===== config.mk =====
export PLATFORM = ihp-sg13g2
export DESIGN_NAME = iq_mixer_nco
export DESIGN_NICKNAME = d
export VERILOG_FILES = /design/src/rtl/iq_mixer_pkg.sv /design/src/rtl/nco_quarter_lut.sv /design/src/rtl/iq_mixer_nco.sv
export SDC_FILE = /design/constraint.sdc
export NUM_CORES = 1
export LEC_CHECK = 0
export ABC_AREA = 1
export BUFFER_PORTS_ARGS = -buffer_cell sg13g2_buf_4
export CAP_MARGIN = 20
export CORE_MARGIN = 25
export CORE_UTILIZATION = 61
export CTS_BUF_LIST = sg13g2_buf_8
export CTS_CLUSTER_SIZE = 5
export DETAILED_ROUTE_END_ITERATION = 12
export HOLD_SLACK_MARGIN = 0.05
export PLACE_DENSITY = 0.91
export SKIP_CTS_REPAIR_TIMING = 1
export SYNTH_ARGS = -nofsm -noshare
export SYNTH_HDL_FRONTEND = slang
export SYNTH_SLANG_ARGS = --single-unit

===== constraint.sdc =====
create_clock -name clk -period 2.7 [get_ports clk]
set_input_delay 0.27 -clock clk [delete_from_list [all_inputs] [get_ports clk]]
set_output_delay 0.27 -clock clk [all_outputs]
set_load 0.05 [all_outputs]

===== src/rtl/iq_mixer_pkg.sv =====
// Shared types and elaboration-time helpers for the I/Q mixer: LO table generator,
// quadrant encoding and output width derivation.
package iq_mixer_pkg;

  typedef enum logic [1:0] {
    QUAD0 = 2'd0,
    QUAD1 = 2'd1,
    QUAD2 = 2'd2,
    QUAD3 = 2'd3
  } quad_e;

  localparam int     LUT_FRAC = 28;
  localparam longint PI_Q     = 64'sd843314857;

  function automatic int out_w(input int in_w, input int lo_w);
    return in_w + lo_w;
  endfunction

  // round(A*cos(pi/2*(i+0.5)/2^aw)) using a fixed-point Taylor series, so the table
  // folds to constants without relying on real-valued math at elaboration.
  function automatic longint lut_entry(input int i, input int aw, input int lo_w);
    longint x, x2, term, sum, amp;
    x    = (PI_Q * longint'(2 * i + 1)) >>> (aw + 2);
    x2   = (x * x) >>> LUT_FRAC;
    term = longint'(1) <<< LUT_FRAC;
    sum  = term;
    for (int k = 1; k <= 12; k++) begin
      term = -((term * x2) >>> LUT_FRAC) / longint'((2 * k - 1) * (2 * k));
      sum  = sum + term;
    end
    amp = (longint'(1) <<< (lo_w - 1)) - 1;
    return (amp * sum + (longint'(1) <<< (LUT_FRAC - 1))) >>> LUT_FRAC;
  endfunction

endpackage


===== src/rtl/nco_quarter_lut.sv =====
// Quarter-wave LO lookup: top phase bits in, registered signed cos/sin out.
module nco_quarter_lut
  import iq_mixer_pkg::*;
#(
  parameter int LUT_AW = 6,
  parameter int LO_W   = 8
) (
  input  logic                     clk,
  input  logic                     rst_n,
  input  logic [LUT_AW+1:0]        i_phase,
  output logic signed [LO_W-1:0]   o_cos,
  output logic signed [LO_W-1:0]   o_sin
);

  localparam int N = 2 ** LUT_AW;

  logic signed [LO_W-1:0] w_lut [N];
  logic signed [LO_W-1:0] w_a, w_b, w_cos, w_sin;
  quad_e                  w_quad;

  for (genvar g = 0; g < N; g++) begin : g_lut
    localparam longint V = lut_entry(g, LUT_AW, LO_W);
    assign w_lut[g] = LO_W'(V);
  end

  assign w_quad = quad_e'(i_phase[LUT_AW+1 -: 2]);

  // w_b reads the mirrored entry, giving the complementary quarter-wave
  if (LUT_AW > 0) begin : g_sel
    assign w_a = w_lut[i_phase[LUT_AW-1:0]];
    assign w_b = w_lut[~i_phase[LUT_AW-1:0]];
  end else begin : g_sel0
    assign w_a = w_lut[0];
    assign w_b = w_lut[0];
  end

  always_comb begin
    w_cos = w_a;
    w_sin = w_b;
    case (w_quad)
      QUAD0:   begin w_cos = w_a;  w_sin = w_b;  end
      QUAD1:   begin w_cos = -w_b; w_sin = w_a;  end
      QUAD2:   begin w_cos = -w_a; w_sin = -w_b; end
      QUAD3:   begin w_cos = w_b;  w_sin = -w_a; end
      default: begin w_cos = w_a;  w_sin = w_b;  end
    endcase
  end

  // stage 1: LO registered from the pre-edge phase
  always_ff @(posedge clk or negedge rst_n) begin
    if (!rst_n) begin
      o_cos <= '0;
      o_sin <= '0;
    end else begin
      o_cos <= w_cos;
      o_sin <= w_sin;
    end
  end

endmodule


===== src/rtl/iq_mixer_nco.sv =====
// Quadrature down-mixer with integrated NCO: phase accumulator with double-buffered
// FCW, quarter-wave LO, two-stage pipeline producing valid-qualified I/Q.
module iq_mixer_nco
  import iq_mixer_pkg::*;
#(
  parameter int  PHASE_W = 32,
  parameter int  LUT_AW  = 6,
  parameter int  LO_W    = 8,
  parameter int  IN_W    = 1,
  localparam int OUT_W   = out_w(IN_W, LO_W)
) (
  input  logic                      clk,
  input  logic                      rst_n,
  input  logic                      en,
  input  logic [IN_W-1:0]           adc,
  input  logic [PHASE_W-1:0]        fcw,
  input  logic                      fcw_load,
  input  logic                      phase_clr,
  output logic [PHASE_W-1:0]        phase,
  output logic signed [OUT_W-1:0]   I,
  output logic signed [OUT_W-1:0]   Q,
  output logic                      valid
);

  logic [PHASE_W-1:0]      r_phase, r_fcw;
  logic signed [IN_W:0]    w_x, r_x_p1;
  logic                    r_vld_p1, r_vld_p2;
  logic signed [LO_W-1:0]  w_cos_p1, w_sin_p1;
  logic signed [OUT_W-1:0] r_i_p2, r_q_p2;

  // LO magnitude never reaches -2^(LO_W-1), so the product always fits OUT_W
  function automatic logic signed [OUT_W-1:0] mix(input logic signed [IN_W:0] x,
                                                  input logic signed [LO_W-1:0] lo,
                                                  input logic neg);
    logic signed [IN_W+LO_W:0] p;
    p = x * lo;
    if (neg) p = -p;
    return OUT_W'(p);
  endfunction

  always_comb begin
    if (IN_W == 1) w_x = adc[0] ? (IN_W + 1)'(1) : '1;
    else           w_x = {adc[IN_W-1], adc};
  end

  always_ff @(posedge clk or negedge rst_n) begin
    if (!rst_n) begin
      r_phase <= '0;
      r_fcw   <= '0;
    end else begin
      if (phase_clr)  r_phase <= '0;
      else if (en)    r_phase <= r_phase + r_fcw;
      if (fcw_load)   r_fcw   <= fcw;
    end
  end

  nco_quarter_lut #(
    .LUT_AW (LUT_AW),
    .LO_W   (LO_W)
  ) u_lut (
    .clk     (clk),
    .rst_n   (rst_n),
    .i_phase (r_phase[PHASE_W-1 -: LUT_AW+2]),
    .o_cos   (w_cos_p1),
    .o_sin   (w_sin_p1)
  );

  // stage 1: sample and strobe captured alongside the LO
  always_ff @(posedge clk or negedge rst_n) begin
    if (!rst_n) begin
      r_x_p1   <= '0;
      r_vld_p1 <= 1'b0;
    end else begin
      r_x_p1   <= w_x;
      r_vld_p1 <= en;
    end
  end

  // stage 2: products, held while no sample is in flight
  always_ff @(posedge clk or negedge rst_n) begin
    if (!rst_n) begin
      r_i_p2   <= '0;
      r_q_p2   <= '0;
      r_vld_p2 <= 1'b0;
    end else begin
      r_vld_p2 <= r_vld_p1;
      if (r_vld_p1) begin
        r_i_p2 <= mix(r_x_p1, w_cos_p1, 1'b0);
        r_q_p2 <= mix(r_x_p1, w_sin_p1, 1'b1);
      end
    end
  end

  assign phase = r_phase;
  assign I     = r_i_p2;
  assign Q     = r_q_p2;
  assign valid = r_vld_p2;

endmodule


==> results by group, run 1 <==
Cells and area
  • Share of post-route cells with drive strength above 1: between 10 and 15%
  • Commonest non-fill, non-tap cell in the layout: nand2_1
  • Final non-filler cell total: roughly 1100
  • Layout area overhead: 16.7%
  • Final #Nets: between 1000 and 1500
  • Most frequent cells in the layout: nand2_1 (199), inv_1 (116), nor2_1 (107), dfrbpq_1 (99), buf_1 (89)
  • Diodes inserted: 0
  • Design area: approximately 15000 sq um

Setup path
  • Cell count of the worst reg-to-reg path: 26
  • Worst path required time: ~2.8 ns
  • Crit-path most repeated cell: nand2_2
  • Kind of critical path: reg -> reg
  • Worst EP arrival: around 2.8 ns
  • Reg2reg end: phase[21]
  • WP buf/inv: 0
  • FF-to-FF Start: r_fcw[0]
  • Startpoint types: flop
  • Family with the most delay on the worst path: simple AND/OR/NAND/NOR gates
  • Critical Path End: phase[21]
  • Critical path startpoint: r_fcw[0]
  • Critical Path Sink Type: flop
  • R2R setup slack: slightly above 0.01 ns
  • Slowest cell on the critical path: dfrbpq_2
  • Crit-path max cell delay: 0.20 ns
  • Levels on crit path: 26
  • Critical Path Fanout Max: 3

STA
  • Unrepaired setup endpoints after global routing: yes
  • Max-slew headroom at the worst pin: approximately nine tenths
  • Max-slew violations: 0
  • Fin Hold WS: 0.152 ns
  • Max Fclk: between 300 and 400 MHz
  • Setup Viol. Count Final: 0
  • Worst-margin pin slew: 0.268 ns
  • Hold Violations, Final: 0
  • Clock skew: 0.00630 ns
  • TNS Setup: 0 ns
  • Final worst-path cycle share: 99.6%
  • Max-fanout violation count: 1
  • Final min period: ~2.7 ns

Placed design
  • Placed Instances: approximately 1100
  • Cell Area, Placed: 13900 sq um
  • GPL Wtd Cong: 0.536
  • DP Wirelength: 18.9 mm
  • I/O Buffers: 88

Floorplan
  • Core footprint: roughly 20000 sq um
  • N_taps: 0
  • Num rows: 37
  • Top Ports: 89
  • Chip Height: 193 um
  • Overall die area: 37300 sq um
  • Die W: 193 um
  • Starting density of the core: roughly 63%

Global route
  • GR Util All Layers: between 8 and 9%
  • Largest net degree at the start of global routing: 17
  • Global-route wire length before repair: 37.5 mm
  • Initial antenna violation count: 0
  • Vias in the first global route: ~6300
  • Overflow after GRT: 0

CTS
  • Num Clock Sinks: 102
  • Worst-path clk slew: ~0.03 ns
  • H-tree depth: 4
  • Worst skew pair latency: about 0.23 ns
  • Longest Clk Path Bufs: 2
  • CTS tree: done
  • Inserted Clock Buffers: 17
  • Clock root buffer master: buf_8

Drt
  • Drt via density: 5.96
  • Metal3 routed WL: 10.3 mm
  • WL Metal4: roughly 1.2 mm
  • Starting DRT DRC Count: roughly 490
  • Router iterations before antenna repair: 4
  • Detailed-route DRC error count: 0
  • Routed wire length: around 25 mm
  • Routed wire per std cell: about 22 um
  • Post-route ant nets: 0
  • Via Count: about 6700
  • Metal2 WL: 13.1 mm

Pwr
  • Clock share of power: around 16%
  • Max VDD drop: 7.03 mV
  • Tot Pwr: between 5 and 6 mW
  • Switching pwr: approximately 1.6 mW
  • Leak: between 400 and 500 nW
  • Comb power frac: about a third
  • PwrDens: 362 nW/um^2
  • Flop pwr share: between 40 and 50%
  • Sw Share: a little under a third
  • Int Power: about 3.6 mW

Yosys
  • Netlist cell types: 32
  • Cell count after synthesis: roughly 950
  • Synth Net Count: between 900 and 1000
  • Ys flop type: dfrbpq_1
  • Synthesized area per cell: roughly 13 sq um
  • YS warnings: 1
  • Post-Syn Area: around 12000 sq um
  • Register area share after synthesis: between 30% and 40%
  • Seq cells post-synth: between 100 and 150

Outcome
  • Failing checks: max-fanout violations
  • Status: complete, but fails checks

Worst hold path
  • Hold Path Class: in -> reg

Job
  • Max-Cap Viols: 0
sequential cells by signal, summed over array words and instances, names as in the netlist:
register	count
r_fcw	32
phase	32
u_lut.o_cos	8
u_lut.o_sin	8
Q	9
r_x_p1	2
r_vld_p1	1
valid	1
I	9
worst reg2reg max path: stages (launching register included):
cell and delay, ns:
dfrbpq_2 0.20, nand2_2 0.07, o21ai_1 0.16, nand2_2 0.10
nand3_1 0.07, nand3_1 0.12, nand2_2 0.07, nand3b_1 0.15
nand2_2 0.06, nand2b_2 0.06, a21oi_2 0.10, nand2_2 0.07
nand3_1 0.06, nor2b_2 0.13, nand2_2 0.07, a21oi_2 0.10
nand2_2 0.07, a21oi_2 0.10, nand2_2 0.06, a22oi_1 0.11
nand2_1 0.10, a22oi_1 0.13, nand2_2 0.07, a22oi_1 0.11
nand2b_1 0.10, nand3_1 0.07, o21ai_1 0.05
synth_stat cells (8+ instances only):
master | number | area share [%]
nand2_1 | 203 | 12
nor2_1 | 107 | 6.2
inv_1 | 106 | 4.6
dfrbpq_1 | 102 | 40
o21ai_1 | 77 | 5.6
a21oi_1 | 61 | 4.4
buf_1 | 36 | 2.1
nand3_1 | 36 | 2.6
xnor2_1 | 34 | 3.9
nand2_2 | 28 | 2.4
mux2_1 | 23 | 3.3
xor2_1 | 23 | 2.7
nor3_1 | 21 | 1.5
nand2b_1 | 16 | 1.2
and2_1 | 13 | 0.94
nand4_1 | 10 | 0.87
nor2b_1 | 10 | 0.73
a22oi_1 | 9 | 0.78
a21o_1 | 8 | 0.81
per-stage QoR:
stage	utilization (%)	setup slack, ns
4_1_cts	71.9	0.0413
3_5_place_dp	69.6	0.116
3_3_place_gp	69.6	0.264
5_1_grt	73.1	-0.197
2_1_floorplan	-	0.264
6_report	73.1	0.0101
cell families after synthesis:
group	after synthesis	share of synthesized area, %
mux	24	3.50
other cells	1	0.0581
buf+inv	147	7.38
compound gates	165	12.8
xor+xnor	57	6.62
flops	102	40.0
simple gates	458	29.7
power groups by stage:
stage	Clock [mW]	Sequential, mW	Combinational (mW)
2_1_floorplan	0	2.84	1.04
3_3_place_gp	0	2.60	1.73
3_5_place_dp	0	2.61	1.77
4_1_cts	0.861	2.59	1.78
5_1_grt	0.921	2.62	2.00
6_report	0.851	2.59	1.83
how the worst min path moves through the flow:
stage          startpoint         to  slack (ns)  cells after the start
4_1_cts                en   r_vld_p1        0.14                      1
3_5_place_dp         Q[6]       Q[6]        0.29                      2
5_1_grt               adc  r_x_p1[1]        0.13                      2
6_report               en   r_vld_p1        0.15                      1
2_1_floorplan    r_vld_p1      valid        0.19                      0
3_3_place_gp         I[1]       I[1]        0.28                      2
routing by layer:
metal / part of all wire [%] / vias to the layer above / track usage, %
Metal1: - / 3452 / -
Metal2: 53 / 2999 / 21.7
Metal3: 42 / 222 / 13.0
Metal4: 5.0 / 2 / 0.109
Metal5: 0.11 / - / 0
cell type report:
type	instances	area, sq um
Inverter	108	599
Multi-Input combinational cell	704	6590
Tie cell	1	7.26
Fill cell	905	5360
Clock buffer	17	401
Timing Repair Buffer	178	1930
Sequential cell	102	5000
Clock inverter	10	54.4
(Power assumes the default switching activity.)
==> inputs of run 2 (changes only) <==
--- a/config.mk
+++ b/config.mk
@@ -8,6 +8,7 @@
 export ABC_AREA = 1
 export BUFFER_PORTS_ARGS = -buffer_cell sg13g2_buf_4
 export CAP_MARGIN = 20
+export CORE_ASPECT_RATIO = 0.5
 export CORE_MARGIN = 25
 export CORE_UTILIZATION = 61
 export CTS_BUF_LIST = sg13g2_buf_8
==> results by group, run 2 (synthesized netlist as in run 1, its figures left out) <==
Global route
  • Global-route wire length before repair: 39.5 mm
  • Overflow after GRT: 0
  • Busiest grt layer: Metal2
  • GRT Metal3 Usage: a little under an eighth
  • Metal2 Usage GRT: between 20% and 30%
  • Largest net degree at the start of global routing: 17
  • GR Util All Layers: around 8.4%
  • GR Util Metal4: 0.0557%
  • Vias in the first global route: roughly 6300
  • Initial antenna violation count: 0

Pwr
  • PwrDens: 363 nW/um^2
  • Tot Pwr: roughly 5.2 mW
  • Max VDD drop: 12.0 mV
  • Leak: ~430 nW

Setup path
  • Levels on crit path: 26
  • WP buf/inv: 0
  • Crit-path most repeated cell: nand2_2
  • Slowest cell on the critical path: dfrbpq_2
  • Startpoint types: flop
  • Cell count of the worst reg-to-reg path: 26
  • Critical Path Sink Type: flop
  • Worst EP arrival: approximately 2.6 ns
  • R2R setup slack: about 0.16 ns
  • Critical Path Fanout Max: 3
  • Family with the most delay on the worst path: simple AND/OR/NAND/NOR gates
  • Crit-path max cell delay: ~0.2 ns
  • Worst path required time: about 2.8 ns
  • Kind of critical path: reg -> reg

STA
  • Setup Viol. Count Final: 0
  • Unrepaired setup endpoints after global routing: yes
  • Max-fanout violation count: 1
  • Fin worst setup slack: approximately 0.16 ns
  • Hold Violations, Final: 0
  • Max-slew violations: 0
  • Max-slew headroom at the worst pin: between 80% and 90%
  • Worst-margin pin slew: around 0.29 ns
  • Final min period: around 2.5 ns
  • Clock skew: ~0.0054 ns
  • Fin Hold WS: between 0.1 and 0.15 ns
  • Max Fclk: between 300 and 400 MHz
  • Final worst-path cycle share: between 90% and 100%

Outcome
  • Status: complete, but fails checks
  • Failing checks: max-fanout violations

Drt
  • Routed wire per std cell: between 20 and 25 um
  • Routed wire length: between 20 and 25 mm
  • Drt via density: between 6 and 7
  • Via Count: 6668
  • Detailed-route DRC error count: 0
  • Router iterations before antenna repair: 5
  • Post-route ant nets: 0
  • Starting DRT DRC Count: 493

CTS
  • Worst skew pair latency: ~0.23 ns
  • Inserted Clock Buffers: 17
  • CTS tree: done
  • H-tree depth: 4
  • Clock root buffer master: buf_8
  • Num Clock Sinks: just over 100
  • Longest Clk Path Bufs: 2
  • Worst-path clk slew: roughly 0.030 ns

Cells and area
  • Final non-filler cell total: approximately 1100
  • Diodes inserted: 0
  • Layout area overhead: 15.8%
  • Final #Nets: about 1100
  • Most frequent cells in the layout: nand2_1 (200), inv_1 (116), nor2_1 (107), dfrbpq_1 (98), buf_4 (88)
  • Fillers: about 900
  • Share of post-route cells with drive strength above 1: between 10 and 15%
  • Commonest non-fill, non-tap cell in the layout: nand2_1

Placed design
  • GPL Wtd Cong: roughly 0.48
  • Placed Instances: about 1100
  • I/O Buffers: a little under 90
  • Post-Place Worst Slack: between 0.15 and 0.2 ns
  • DP Wirelength: a little under 20 mm

Worst hold path
  • Hold Path Class: in -> reg
  • Hold path cells: 1

Floorplan
  • Chip Height: 151 um
  • Starting density of the core: 63.1%
  • Die W: ~250 um
  • N_taps: 0
  • Num rows: 26
  • Top Ports: around 90
  • Overall die area: 38200 sq um
  • Core footprint: roughly 20000 sq um

Job
  • Max-Cap Viols: 0
==> run 2: cell count changes in the layout (fill, tap and decap cells not counted), sizes merged <==
| cell | delta |
|---|---|
| buf | -15 |
==> run 2: layer usage <==
layer,vias up,wire length (um)
Metal5,-,43
Metal4,6,1330
Metal3,279,9640
Metal2,2942,13400
Metal1,3441,-
==> run 2: worst paths after layout <==
check | start | endpoint
setup / recovery | phase[0] | phase[21]
hold / removal | en | r_vld_p1
setup reg to reg | phase[0] | phase[21]
hold reg to reg | r_vld_p1 | valid
max in group asynchronous | rst_n | r_fcw[5]
min in group asynchronous | rst_n | r_fcw[19]
==> run 2: where the power goes <==
| part | internal, mW | switching, mW |
|---|---|---|
| logic | 0.715 | 1.09 |
| registers | 2.44 | 0.156 |
| clock network | 0.470 | 0.377 |
==> run 2: final cells by class <==
type	count	area [sq um]	share of cell area (%)
tie	1	7.26	0.0502
multi-input combinational	704	6580	45.5
clock inverter	10	54.4	0.376
clock buffer	17	401	2.77
inverter	108	599	4.14
sequential	102	5000	34.6
timing repair buffer	163	1820	12.6
==> run 2: through the flow <==
stage,cell area (sq um),utilization [%],setup TNS (ns)
2_1_floorplan,12500,-,0
4_1_cts,14400,72.5,0
3_5_place_dp,13900,70.2,0
6_report,14500,73.0,0
5_1_grt,14500,73.0,-0.141
3_3_place_gp,13900,70.2,0
